## config.mk

```make
export PLATFORM = ihp-sg13g2
export DESIGN_NAME = lcd_bus_driver_flat
export DESIGN_NICKNAME = d
export VERILOG_FILES = /design/src/rtl/lcd_bus_if.sv /design/src/rtl/lcd_bus_driver.sv /design/src/flat_wrapper.sv
export SDC_FILE = /design/constraint.sdc
export NUM_CORES = 1
export LEC_CHECK = 0
export BUFFER_PORTS_ARGS = -buffer_cell sg13g2_buf_2
export CAP_MARGIN = 15
export CORE_MARGIN = 18
export CORE_UTILIZATION = 31
export DETAILED_ROUTE_END_ITERATION = 16
export PLACE_DENSITY = 0.59
export SYNTH_ARGS = -nofsm -noshare
export SYNTH_HDL_FRONTEND = slang
export SYNTH_SLANG_ARGS = --single-unit
```

## constraint.sdc

```tcl
create_clock -name i_clk -period 1.6 [get_ports i_clk]
set_input_delay 0.08 -clock i_clk [delete_from_list [all_inputs] [get_ports i_clk]]
set_output_delay 0.08 -clock i_clk [all_outputs]
set_load 0.02 [all_outputs]
```

## src/rtl/lcd_bus_if.sv

```systemverilog
// Request handshake and HD44780-style LCD pin bundle between the core and lcd_bus_driver.
// Signal names keep the driver's point of view (i_* into the driver, o_* out of it).
interface lcd_bus_if;
   logic        i_lcd_on;
   logic        i_valid;
   logic        i_rs;
   logic [7:0]  i_data;
   logic        o_ready;
   logic        o_busy;
   logic [7:0]  o_lcd_data;
   logic        o_lcd_rs;
   logic        o_lcd_rw;
   logic        o_lcd_en;
   logic        o_lcd_on;
   logic [31:0] o_io_lcd;

   modport master (
      output i_lcd_on, i_valid, i_rs, i_data,
      input  o_ready, o_busy, o_lcd_data, o_lcd_rs, o_lcd_rw, o_lcd_en, o_lcd_on, o_io_lcd
   );

   modport slave (
      input  i_lcd_on, i_valid, i_rs, i_data,
      output o_ready, o_busy, o_lcd_data, o_lcd_rs, o_lcd_rw, o_lcd_en, o_lcd_on, o_io_lcd
   );
endinterface

```

## src/rtl/lcd_bus_driver.sv

```systemverilog
// Timing engine for an HD44780-style character LCD: one byte per valid/ready handshake,
// driven with setup, enable pulse, hold and execution wait; every output is a flop.
module lcd_bus_driver #(
   parameter int SETUP_CYC      = 2,
   parameter int EN_HIGH_CYC    = 12,
   parameter int HOLD_CYC       = 2,
   parameter int EXEC_CYC       = 2000,
   parameter int CLEAR_EXEC_CYC = 82000,
   parameter int POWERUP_CYC    = 750000
) (
   input  logic     i_clk,
   input  logic     i_rst,
   lcd_bus_if.slave bus
);

   function automatic int max2(input int a, input int b);
      return (a > b) ? a : b;
   endfunction

   localparam int MAX_CYC = max2(max2(max2(SETUP_CYC, EN_HIGH_CYC), max2(HOLD_CYC, EXEC_CYC)),
                                 max2(CLEAR_EXEC_CYC, POWERUP_CYC));
   localparam int CW = $clog2(MAX_CYC) + 1;

   // Each timed state loads N-1 and leaves on the cycle the counter reads zero.
   localparam logic [CW-1:0] SETUP_LD = CW'(SETUP_CYC - 1);
   localparam logic [CW-1:0] ENH_LD   = CW'(EN_HIGH_CYC - 1);
   localparam logic [CW-1:0] HOLD_LD  = CW'(HOLD_CYC - 1);
   localparam logic [CW-1:0] EXEC_LD  = CW'(EXEC_CYC - 1);
   localparam logic [CW-1:0] CLEAR_LD = CW'(CLEAR_EXEC_CYC - 1);
   localparam logic [CW-1:0] PWRUP_LD = CW'(POWERUP_CYC - 1);

   typedef enum logic [2:0] {
      PWRUP = 3'd0,
      IDLE  = 3'd1,
      SETUP = 3'd2,
      ENH   = 3'd3,
      HOLD  = 3'd4,
      EXEC  = 3'd5
   } state_e;

   state_e        state_q, state_d;
   logic [CW-1:0] cnt_q, cnt_d;
   logic          accept;
   logic          cnt_zero;
   logic          long_exec;

   logic          ready_q, ready_d;
   logic          busy_q;
   logic          en_q, en_d;
   logic [7:0]    data_q, data_d;
   logic          rs_q, rs_d;
   logic          on_q;

   assign cnt_zero = (cnt_q == '0);
   // Clear (0x01) and home (0x02/0x03) commands need the long execution wait.
   assign long_exec = ~rs_q && (data_q[7:2] == 6'd0) && (data_q != 8'd0);

   // Next-state logic
   always_comb begin
      state_d = state_q;
      cnt_d   = cnt_q;
      accept  = 1'b0;
      case (state_q)
         PWRUP: begin
            if (cnt_zero) state_d = IDLE;
            else          cnt_d   = cnt_q - 1'b1;
         end
         IDLE: begin
            if (bus.i_valid) begin
               accept  = 1'b1;
               state_d = SETUP;
               cnt_d   = SETUP_LD;
            end
         end
         SETUP: begin
            if (cnt_zero) begin
               state_d = ENH;
               cnt_d   = ENH_LD;
            end else begin
               cnt_d = cnt_q - 1'b1;
            end
         end
         ENH: begin
            if (cnt_zero) begin
               state_d = HOLD;
               cnt_d   = HOLD_LD;
            end else begin
               cnt_d = cnt_q - 1'b1;
            end
         end
         HOLD: begin
            if (cnt_zero) begin
               state_d = EXEC;
               cnt_d   = long_exec ? CLEAR_LD : EXEC_LD;
            end else begin
               cnt_d = cnt_q - 1'b1;
            end
         end
         EXEC: begin
            if (cnt_zero) state_d = IDLE;
            else          cnt_d   = cnt_q - 1'b1;
         end
         default: begin
            state_d = PWRUP;
            cnt_d   = PWRUP_LD;
         end
      endcase
   end

   // Output logic, decoded from the next state so the pins come straight from flops
   always_comb begin
      ready_d = (state_d == IDLE);
      en_d    = (state_d == ENH);
      data_d  = data_q;
      rs_d    = rs_q;
      if (accept) begin
         data_d = bus.i_data;
         rs_d   = bus.i_rs;
      end
   end

   // State and output registers
   always_ff @(posedge i_clk) begin
      if (i_rst) begin
         state_q <= PWRUP;
         cnt_q   <= PWRUP_LD;
         ready_q <= 1'b0;
         busy_q  <= 1'b1;
         en_q    <= 1'b0;
         data_q  <= 8'd0;
         rs_q    <= 1'b0;
         on_q    <= 1'b0;
      end else begin
         state_q <= state_d;
         cnt_q   <= cnt_d;
         ready_q <= ready_d;
         busy_q  <= ~ready_d;
         en_q    <= en_d;
         data_q  <= data_d;
         rs_q    <= rs_d;
         on_q    <= bus.i_lcd_on;
      end
   end

   assign bus.o_ready    = ready_q;
   assign bus.o_busy     = busy_q;
   assign bus.o_lcd_data = data_q;
   assign bus.o_lcd_rs   = rs_q;
   assign bus.o_lcd_rw   = 1'b0;
   assign bus.o_lcd_en   = en_q;
   assign bus.o_lcd_on   = on_q;
   assign bus.o_io_lcd   = {on_q, 20'd0, en_q, rs_q, 1'b0, data_q};

endmodule

```

## src/flat_wrapper.sv

```systemverilog
// flat-port wrapper written by rule: the top's interface ports become plain ports
module lcd_bus_driver_flat 
#(
   parameter int SETUP_CYC      = 2,
   parameter int EN_HIGH_CYC    = 12,
   parameter int HOLD_CYC       = 2,
   parameter int EXEC_CYC       = 2000,
   parameter int CLEAR_EXEC_CYC = 82000,
   parameter int POWERUP_CYC    = 750000
)
  (i_clk, i_rst, bus_i_lcd_on, bus_i_valid, bus_i_rs, bus_i_data, bus_o_ready, bus_o_busy, bus_o_lcd_data, bus_o_lcd_rs, bus_o_lcd_rw, bus_o_lcd_en, bus_o_lcd_on, bus_o_io_lcd);
  lcd_bus_if bus_i ();
  input  logic i_clk;
  input  logic i_rst;
  input wire logic [$bits(bus_i.i_lcd_on)-1:0] bus_i_lcd_on;
  input wire logic [$bits(bus_i.i_valid)-1:0] bus_i_valid;
  input wire logic [$bits(bus_i.i_rs)-1:0] bus_i_rs;
  input wire logic [$bits(bus_i.i_data)-1:0] bus_i_data;
  output wire logic [$bits(bus_i.o_ready)-1:0] bus_o_ready;
  output wire logic [$bits(bus_i.o_busy)-1:0] bus_o_busy;
  output wire logic [$bits(bus_i.o_lcd_data)-1:0] bus_o_lcd_data;
  output wire logic [$bits(bus_i.o_lcd_rs)-1:0] bus_o_lcd_rs;
  output wire logic [$bits(bus_i.o_lcd_rw)-1:0] bus_o_lcd_rw;
  output wire logic [$bits(bus_i.o_lcd_en)-1:0] bus_o_lcd_en;
  output wire logic [$bits(bus_i.o_lcd_on)-1:0] bus_o_lcd_on;
  output wire logic [$bits(bus_i.o_io_lcd)-1:0] bus_o_io_lcd;
  assign bus_i.i_lcd_on = bus_i_lcd_on;
  assign bus_i.i_valid = bus_i_valid;
  assign bus_i.i_rs = bus_i_rs;
  assign bus_i.i_data = bus_i_data;
  assign bus_o_ready = bus_i.o_ready;
  assign bus_o_busy = bus_i.o_busy;
  assign bus_o_lcd_data = bus_i.o_lcd_data;
  assign bus_o_lcd_rs = bus_i.o_lcd_rs;
  assign bus_o_lcd_rw = bus_i.o_lcd_rw;
  assign bus_o_lcd_en = bus_i.o_lcd_en;
  assign bus_o_lcd_on = bus_i.o_lcd_on;
  assign bus_o_io_lcd = bus_i.o_io_lcd;
  lcd_bus_driver #(.SETUP_CYC(SETUP_CYC), .EN_HIGH_CYC(EN_HIGH_CYC), .HOLD_CYC(HOLD_CYC), .EXEC_CYC(EXEC_CYC), .CLEAR_EXEC_CYC(CLEAR_EXEC_CYC), .POWERUP_CYC(POWERUP_CYC)) u_core (.i_clk(i_clk), .i_rst(i_rst), .bus(bus_i));
endmodule
```

==> metrics, run 1 <==
Slew @ Worst Pin=0.343 ns; Initial Utilization=31.9%; tap cells=0; # IOs=59; Final Max Slew Viols=0; Crit. End Element=register; CTS buffer count=9; Syn-to-layout area delta=18.8%; Crit Path Max Fanout=8; clock sinks=37; Initial DRC Count=109; largest net degree at the start of global routing=9; Startpoint Class=register; most used cell, CP=o21ai_1; post-detail-place hpwl=6.97 mm; Worst R2R Setup Slack=0.08 ns; gr usage total=5.22%; post-route cell area=5000 um2; drt first pass iters=4; Slew headroom=86.3%; vias per cell=5.49; Final min period=1.52 ns; Cells after Synth=303; area of the mapped netlist=4210 um2; Antenna Cells=0; initial antenna violation count=0; # nets final=405; WP buf/inv=2; number of port buffers=36; slowest stage delay, CP=0.28 ns; busiest grt layer=Metal2; Finished Layout Cells=393; worst skew pair latency=0.23 ns; H-tree Lvls=3; Max Fclk=0.657 GHz; post-synth top area cell=dfrbpq_1; post-DR wirelength/cell=22.4 um; Synth Register Bits=37; Placer Congestion=0.495; Remaining DRCs=0; Final Setup Violations=0; Core Region=13,200 um2; Antenna Nets Post-Route=0; Metal3 Usage GRT=8.25%; Seq/Total Area, Yosys=43.1%; Synth Flop Type=dfrbpq_1; final clock skew=0.00981 ns; Unique masters post-synth=31; Cells after DPL=374; CP max stage cell=or4_1; DIE WIDTH=152 um; clk slew on worst S/H paths=0.04 ns; PwrDens=348 nW/um2; top post-synthesis cells by area=dfrbpq_1 (43%), buf_1 (7.4%), nand2_1 (7.1%); Req. time, crit path=1.69 ns; run status=finished, final reports clean; Crit Path Category=reg2reg; global-route wire length before repair=13.9 mm; kind of cell adding the most delay to the critical path=simple AND/OR/NAND/NOR gates; Mapped Avg Cell Area=13.9 um2; cell chain of the critical path=or4_1 -> nor4_2 -> nand2_2 -> buf_1 -> o21ai_1 -> buf_4 -> o21ai_1 -> a22oi_1; CTS Buffer Depth=2; maximum vdd drop=3.33 mV; Worst EP arrival=1.61 ns; Max-Cap Viols=0; die footprint=23,200 um2; Routed Wire Length=8.82 mm; Static Leak=526 nW; Final Hold Fails=0; Metal4 Usage GRT=0%; DIE HEIGHT=152 um; Congestion Overflow GR=0; Site Rows=30; Filler cells=869; fraction of layout cells with a size suffix above 1=14.0%; max-fanout violation count=0; CTS tree=done; DP Area=4740 um2; via count=2,159; post-synth top area share=43.1%; clock root buffer=buf_4; vias in the first global route=2,225; Hold Path Class=in2reg; Syn. warnings=1; Tcrit/Tclk final=95.1%; grt Metal2 use=13.2%; Setup TNS=0 ns
through the flow:
stage	utilization [%]	total power [W]	hold WS [ns]	setup slack [ns]
6_report	37.9	0.00174	0.0262	0.0785
2_1_floorplan	-	0.00129	0.170	0.141
3_3_place_gp	36.0	0.00131	0.235	0.104
4_1_cts	37.2	0.00175	0.0117	0.0564
5_1_grt	37.9	0.00180	0.00394	-0.00656
3_5_place_dp	36.0	0.00131	0.238	0.0713
routing by layer:
layer / vias up / wire (um)
Metal3: 44 / 3820
Metal5: - / 0
Metal4: 0 / 263
Metal1: 1150 / -
Metal2: 965 / 4740
report_power, final:
group | internal, W | switching (W)
registers | 0.00121 | 0.00000402
clock network | 0.000212 | 0.000221
logic | 0.0000294 | 0.0000633
placed cells by master (no fill, tap or decap), types with 3 or more instances in the layout:
| cell type | instances |
|---|---|
| o21ai_1 | 31 |
| nor3_1 | 10 |
| a21o_1 | 12 |
| buf_4 | 10 |
| or2_1 | 5 |
| tiehi | 37 |
| a22oi_1 | 10 |
| nand3_1 | 4 |
| inv_1 | 20 |
| buf_1 | 23 |
| nor2_1 | 20 |
| nor4_2 | 3 |
| and2_1 | 5 |
| nand2b_1 | 5 |
| nor2b_1 | 9 |
| a21oi_1 | 22 |
| a221oi_1 | 4 |
| nand2_1 | 41 |
| dlygate4sd3_1 | 3 |
| tielo | 22 |
| buf_2 | 38 |
| nor4_1 | 7 |
| dfrbpq_1 | 37 |
cells in the mapped netlist, types with 4 or more instances:
| cell | instances |
|---|---|
| a21oi_1 | 22 |
| nor2_1 | 20 |
| nand3_1 | 4 |
| or2_1 | 5 |
| buf_1 | 43 |
| and2_1 | 6 |
| nor2b_1 | 9 |
| nor4_1 | 8 |
| nand2b_1 | 5 |
| nor3_1 | 10 |
| a22oi_1 | 10 |
| a221oi_1 | 4 |
| dfrbpq_1 | 37 |
| nand2_1 | 41 |
| inv_1 | 17 |
| o21ai_1 | 31 |
| a21o_1 | 12 |
sequential cells by signal, summed over array words and instances, names as in the netlist:
name                   cells
u_core.bus.o_lcd_rs        1
u_core.cnt_q              21
u_core.bus.o_ready         1
u_core.bus.o_busy          1
u_core.bus.o_lcd_on        1
u_core.bus.o_lcd_data      8
u_core.state_q             3
u_core.bus.o_lcd_en        1
cell type report:
| class | instances | area [um2] | area share (%) |
|---|---|---|---|
| flip-flops and latches | 37 | 1810 | 36.3 |
| clock inverters | 3 | 16.3 | 0.327 |
| multi-input cells | 201 | 1900 | 38.0 |
| repair buffers | 66 | 599 | 12.0 |
| inverters | 18 | 111 | 2.21 |
| tie cells | 59 | 428 | 8.57 |
| clock buffers | 9 | 131 | 2.61 |
final timing paths:
path	start	endpoint	depth (start not counted)
worst max-delay path	u_core.cnt_q[7]	u_core.cnt_q[19]	8
worst min-delay path	bus_i_data[4]	u_core.bus.o_lcd_data[4]	3
worst min register to register	u_core.cnt_q[20]	u_core.cnt_q[20]	2
worst max register to register	u_core.cnt_q[7]	u_core.cnt_q[19]	8
tightest hold or removal path, stage by stage:
cell and delay (ns):
buf_2 0.06, nand2_1 0.03, a21oi_1 0.05
logic make-up after synthesis:
logic type      count (synthesis)  synth area share [%]
compound gates                 79                  19.0
mux                             1                 0.431
flops                          37                  43.1
other cells                     2                 0.345
buf+inv                        63                  11.7
simple gates                  120                  25.1
xor+xnor                        1                 0.345
timing repair:
| action | 4_1_cts | 5_1_grt |
|---|---|---|
| gates resized for setup | 0 | 2 |
| hold buffers | 1 | 2 |
| setup buffers | 0 | 4 |
| setup endpoints to repair | 0 | 15 |
| hold endpoints to repair | 1 | 2 |
Power figures use the tool's default switching activity.
==> inputs of run 2 (changes only) <==
--- a/config.mk
+++ b/config.mk
@@ -7,10 +7,12 @@
 export LEC_CHECK = 0
 export BUFFER_PORTS_ARGS = -buffer_cell sg13g2_buf_2
 export CAP_MARGIN = 15
+export CORE_ASPECT_RATIO = 0.6
 export CORE_MARGIN = 18
 export CORE_UTILIZATION = 31
 export DETAILED_ROUTE_END_ITERATION = 16
 export PLACE_DENSITY = 0.59
+export SKIP_CTS_REPAIR_TIMING = 1
 export SYNTH_ARGS = -nofsm -noshare
 export SYNTH_HDL_FRONTEND = slang
 export SYNTH_SLANG_ARGS = --single-unit
==> metrics, run 2 (synthesized netlist as in run 1, its figures left out) <==
final clock skew=0.00176 ns (-0.00805 ns); Overall Power=0.00197 W (+14%); clock root buffer=buf_8; Crit Path Category=reg2reg; run status=finished, final reports clean; vias per cell=5.45 (-0.73%); fraction of layout cells with a size suffix above 1=14.6% (+0.61 points); CTS Buffer Depth=2 (unchanged); Finished Layout Cells=397 (+1.0%); gr usage total=5.71% (+0.48 points); Initial Utilization=32.3% (+0.37 points); Slew @ Worst Pin=0.447 ns (+0.104 ns); Syn-to-layout area delta=20.7%; Filler cells=849 (-2.3%); post-detail-place hpwl=7.92 mm (+14%); Final Max Slew Viols=0 (unchanged); Final Hold Fails=0 (unchanged); commonest non-fill, non-tap cell in the layout=nand2_1; Site Rows=23 (-23%); DRT Metal2 WL=4.47 mm (-5.8%); DIE HEIGHT=126 um (-17%); max layer used=Metal5; Req. time, crit path=1.66 ns (-0.03 ns); Crit. End Element=register; Tcrit/Tclk final=94.6% (-0.48 points); Final min period=1.51 ns (-0.00773 ns); Biggest register=u_core.cnt_q; drt first pass iters=4 (unchanged); worst hold start=bus_i_lcd_on; initial antenna violation count=0 (unchanged); Slew headroom=82.2% (-4.1 points); # nets final=409 (+0.99%); maximum vdd drop=2.92 mV (-12%); Metal3 WL=4.98 mm (+30%); Initial DRC Count=132 (+21%); largest net degree at the start of global routing=9 (unchanged); Antenna Nets Post-Route=0 (unchanged); most used cell, CP=o21ai_1; Routed Wire Length=9.68 mm (+9.8%); Congestion Overflow GR=0 (unchanged); max-fanout violation count=0 (unchanged); Max Fclk=0.661 GHz (+0.51%); cell chain of the critical path=or4_1 -> nor4_2 -> nand2_2 -> o21ai_1 -> and2_2 -> inv_8 -> buf_2 -> o21ai_1 -> a21o_1; Final Setup Violations=0 (unchanged); max reg flops=21 (unchanged); Startpoint Class=register; Multi-input gate area=1900 um2 (-0.19%); Crit Path Max Fanout=8 (unchanged); H-tree Lvls=3 (unchanged); CTS buffer count=9 (unchanged); PwrDens=389 nW/um2 (+12%); worst skew pair latency=0.18 ns (-0.05 ns); worst hold margin=0.0539 ns (+0.0277 ns); Placer Congestion=0.471 (-4.8%); Cells after DPL=380 (+1.6%); post-DR wirelength/cell=24.4 um (+8.7%); Metal4 routed WL=229 um (-13%); CTS tree=done; global-route wire length before repair=14.7 mm (+5.7%); Antenna Cells=0 (unchanged); DIE WIDTH=186 um (+22%); number of port buffers=36 (unchanged); kind of cell adding the most delay to the critical path=simple AND/OR/NAND/NOR gates; Static Leak=514 nW (-2.3%); Hold Path Class=in2reg; CP max stage cell=or4_1; Worst EP arrival=1.57 ns (-0.04 ns); Core Region=13,000 um2 (-1.2%); slowest stage delay, CP=0.25 ns (-0.03 ns); WP buf/inv=2 (unchanged); # IOs=59 (unchanged); die footprint=23,500 um2 (+1.2%); register area=1820 um2 (+0.20%); clk slew on worst S/H paths=0.03 ns (about the same); R2R Path Start=u_core.cnt_q[9]; vias in the first global route=2,291 (+3.0%); Remaining DRCs=0 (unchanged); clock sinks=37 (unchanged); CP Launch Point=u_core.cnt_q[9]; tap cells=0 (unchanged); via count=2,165 (+0.28%); DP Area=4800 um2 (+1.1%); Max-Cap Viols=0 (unchanged); post-route cell area=5080 um2 (+1.6%); most frequent cells in the layout=nand2_1 (41), buf_2 (40), tiehi (37)
run 2: cell count changes in the layout (fill, tap and decap cells not counted), sizes merged:
| cell | before | now |
|---|---|---|
| buf | 72 | 79 |
| dlygate4sd3 | 3 | 0 |
run 2: worst reg2reg max path, delay by kind of cell, from the launching register on:
kind,cells,stage delay [ns]
DFF,1,0.19
AOI/OAI and AO/OA,3,0.30
and+or+nand+nor,4,0.75
buffers and inverters,2,0.15
run 2: final cells by class:
class / instances / share of cell area, %
Clock buffer: 9 / 4.18
Clock inverter: 3 / 0.322
Inverter: 18 / 2.18
Multi-Input combinational cell: 201 / 37.3
Sequential cell: 37 / 35.8
Tie cell: 59 / 8.43
Timing Repair Buffer: 70 / 11.8
run 2: final timing paths:
| kind | end | slack [ns] | cells after the start |
|---|---|---|---|
| setup reg to reg | u_core.cnt_q[4] | 0.09 | 9 |
| setup / recovery | u_core.cnt_q[4] | 0.09 | 9 |
| hold / removal | u_core.bus.o_lcd_on | 0.05 | 2 |
| hold reg to reg | u_core.cnt_q[20] | 0.28 | 2 |
run 2: metrics by stage:
step / setup TNS [ns] / setup WS, ns / utilization, %
5_1_grt: -0.00975 / -0.00975 / 39.0
6_report: 0 / 0.0862 / 39.0
3_5_place_dp: 0 / 0.0422 / 36.8
2_1_floorplan: 0 / 0.141 / -
3_3_place_gp: 0 / 0.0689 / 36.8
4_1_cts: 0 / 0.0247 / 38.6
run 2: routing by layer:
metal | vias to the layer above | track usage, %
Metal5 | - | 0
Metal4 | 4 | 0.0959
Metal3 | 54 | 11.0
Metal2 | 947 | 11.8
Metal1 | 1160 | -
run 2: report_power, final:
| part | internal, W | switching (W) |
|---|---|---|
| Sequential | 0.00121 | 0.00000502 |
| Clock | 0.000417 | 0.000251 |
| Combinational | 0.0000236 | 0.0000625 |
| Total | 0.00166 | 0.000319 |
==> inputs of run 3 (changes only) <==
--- a/config.mk
+++ b/config.mk
@@ -9,9 +9,9 @@
 export CAP_MARGIN = 15
 export CORE_ASPECT_RATIO = 0.6
 export CORE_MARGIN = 18
-export CORE_UTILIZATION = 31
+export CORE_UTILIZATION = 52
 export DETAILED_ROUTE_END_ITERATION = 16
-export PLACE_DENSITY = 0.59
+export PLACE_DENSITY = 0.87
 export SKIP_CTS_REPAIR_TIMING = 1
 export SYNTH_ARGS = -nofsm -noshare
 export SYNTH_HDL_FRONTEND = slang
==> metrics, run 3 (synthesized netlist as in run 1, its figures left out) <==
cell chain of the critical path=or4_1 -> nor4_2 -> nand2_2 -> o21ai_1 -> and2_2 -> inv_8 -> buf_2 -> o21ai_1 -> a21o_1; Biggest register=u_core.cnt_q; Startpoint Class=register; vias per cell=5.63 (+3.3%); Antenna Cells=0 (unchanged); commonest non-fill, non-tap cell in the layout=nand2_1; Metal4 routed WL=279 um (+22%); slowest stage delay, CP=0.26 ns (about the same); Max-Cap Viols=0 (unchanged); via count=2,191 (+1.2%); PwrDens=349 nW/um2 (-10%); WP buf/inv=2 (unchanged); Placer Congestion=0.480 (+1.7%); clk slew on worst S/H paths=0.04 ns (about the same); Remaining DRCs=0 (unchanged); final clock skew=0.00886 ns (+0.00710 ns); Congestion Overflow GR=0 (unchanged); worst skew pair latency=0.23 ns (+0.05 ns); # IOs=59 (unchanged); kind of cell adding the most delay to the critical path=simple AND/OR/NAND/NOR gates; largest net degree at the start of global routing=9 (unchanged); max-fanout violation count=0 (unchanged); CTS tree=done; drt first pass iters=4 (unchanged); Core Region=7870 um2 (-40%); sequential group share of total power=70.1% (+8.4 points); Initial DRC Count=161 (+22%); Final Max Slew Viols=0 (unchanged); Setup TNS=0 ns (unchanged); post-route cell area=4960 um2 (-2.3%); Clock Power Share=24.8% (-9.1 points); DP Area=4720 um2 (-1.6%); max reg flops=21 (unchanged); Final min period=1.53 ns (+0.0193 ns); tap cells=0 (unchanged); Sw Share=16.5% (+0.35 points); Int Power=0.00145 W (-13%); CP max stage cell=or4_1; run status=finished, final reports clean; fraction of layout cells with a size suffix above 1=14.7% (+0.043 points); CTS buffer count=9 (unchanged); Filler cells=433 (-49%); Crit Path Max Fanout=8 (unchanged); Routed Wire Length=9.10 mm (-6.1%); Static Leak=200 nW (-61%); Hold Path Class=in2reg; Max Fclk=0.652 GHz (-1.3%); Final Hold Fails=0 (unchanged); DRT Metal2 WL=4.67 mm (+4.5%); Req. time, crit path=1.71 ns (+0.05 ns); DIE WIDTH=152 um (-18%); most used cell, CP=o21ai_1; Antenna Nets Post-Route=0 (unchanged); Initial Utilization=53.4% (+21 points); DIE HEIGHT=106 um (-16%); vias in the first global route=2,193 (-4.3%); clock root buffer=buf_4; Syn-to-layout area delta=18.0%; Slew headroom=83.4% (+1.2 points); most frequent cells in the layout=nand2_1 (41), buf_2 (40), dfrbpq_1 (37), tiehi (37), o21ai_1 (31); Worst EP arrival=1.64 ns (+0.07 ns); clock sinks=37 (unchanged); Comb pwr share=5.1% (+0.7 points); Crit. End Element=register; gr usage total=7.86% (+2.2 points); Tcrit/Tclk final=95.8% (+1.2 points); initial antenna violation count=0 (unchanged); CTS Buffer Depth=2 (unchanged); # nets final=401 (-2.0%); Crit Path Category=reg2reg; Metal3 WL=4.11 mm (-17%); H-tree Lvls=3 (unchanged); Psw=0.000286 W (-10%); maximum vdd drop=4.26 mV (+46%); die footprint=16,100 um2 (-32%); Slew @ Worst Pin=0.416 ns (-0.0305 ns); global-route wire length before repair=13.9 mm (-5.3%); number of port buffers=36 (unchanged); post-detail-place hpwl=7.28 mm (-8.0%); post-DR wirelength/cell=23.4 um (-4.1%); Final Setup Violations=0 (unchanged); Site Rows=18 (-22%); Overall Power=0.00173 W (-12%)
## run 3: path summary, 6_finish.rpt
path                          from                        to  slack [ns]  depth (start not counted)
setup / recovery  u_core.cnt_q[19]           u_core.cnt_q[4]        0.07                          9
hold / removal       bus_i_data[7]  u_core.bus.o_lcd_data[7]        0.02                          3
setup reg to reg  u_core.cnt_q[19]           u_core.cnt_q[4]        0.07                          9
hold reg to reg   u_core.cnt_q[20]          u_core.cnt_q[20]        0.29                          2
## run 3: layer usage
layer / GRT usage [%] / part of all wire (%) / vias up
Metal1: - / - / 1142
Metal2: 19.3 / 51 / 987
Metal3: 13.0 / 45 / 60
Metal4: 0 / 3.1 / 2
Metal5: 0 / 0.37 / -
## run 3: worst register-to-register path: stages, from the launching register on
cell	delay (ns)
dfrbpq_1	0.20
or4_1	0.26
nor4_2	0.20
nand2_2	0.09
o21ai_1	0.14
and2_2	0.18
inv_8	0.04
buf_2	0.12
o21ai_1	0.05
a21o_1	0.14
## run 3: power by group through the flow
stage               logic (W)  registers (W)  clock network (W)
floorplan           0.0000678        0.00123                  0
global placement    0.0000771        0.00123                  0
detailed placement  0.0000782        0.00123                  0
CTS                 0.0000783        0.00121           0.000442
global route        0.0000986        0.00121           0.000485
finish              0.0000886        0.00121           0.000430
## run 3: layout make-up
cell class	instances	area [um2]	share of cell area, %
multi-input cells	201	1910	38.6
flip-flops and latches	37	1810	36.5
repair buffers	62	550	11.1
tie cells	59	428	8.63
clock buffers	9	131	2.63
inverters	18	111	2.23
clock inverters	3	16.3	0.329
## run 3: stage by stage
stage	hold WS (ns)	setup WS [ns]	util (%)	cells
finish	0.0237	0.0669	63.0	389
global route	0.00283	-0.000173	63.0	389
CTS	-0.00836	0.0180	61.9	384
detailed placement	0.235	0.0438	60.0	372
global placement	0.234	0.0841	60.0	372
floorplan	0.170	0.141	-	360
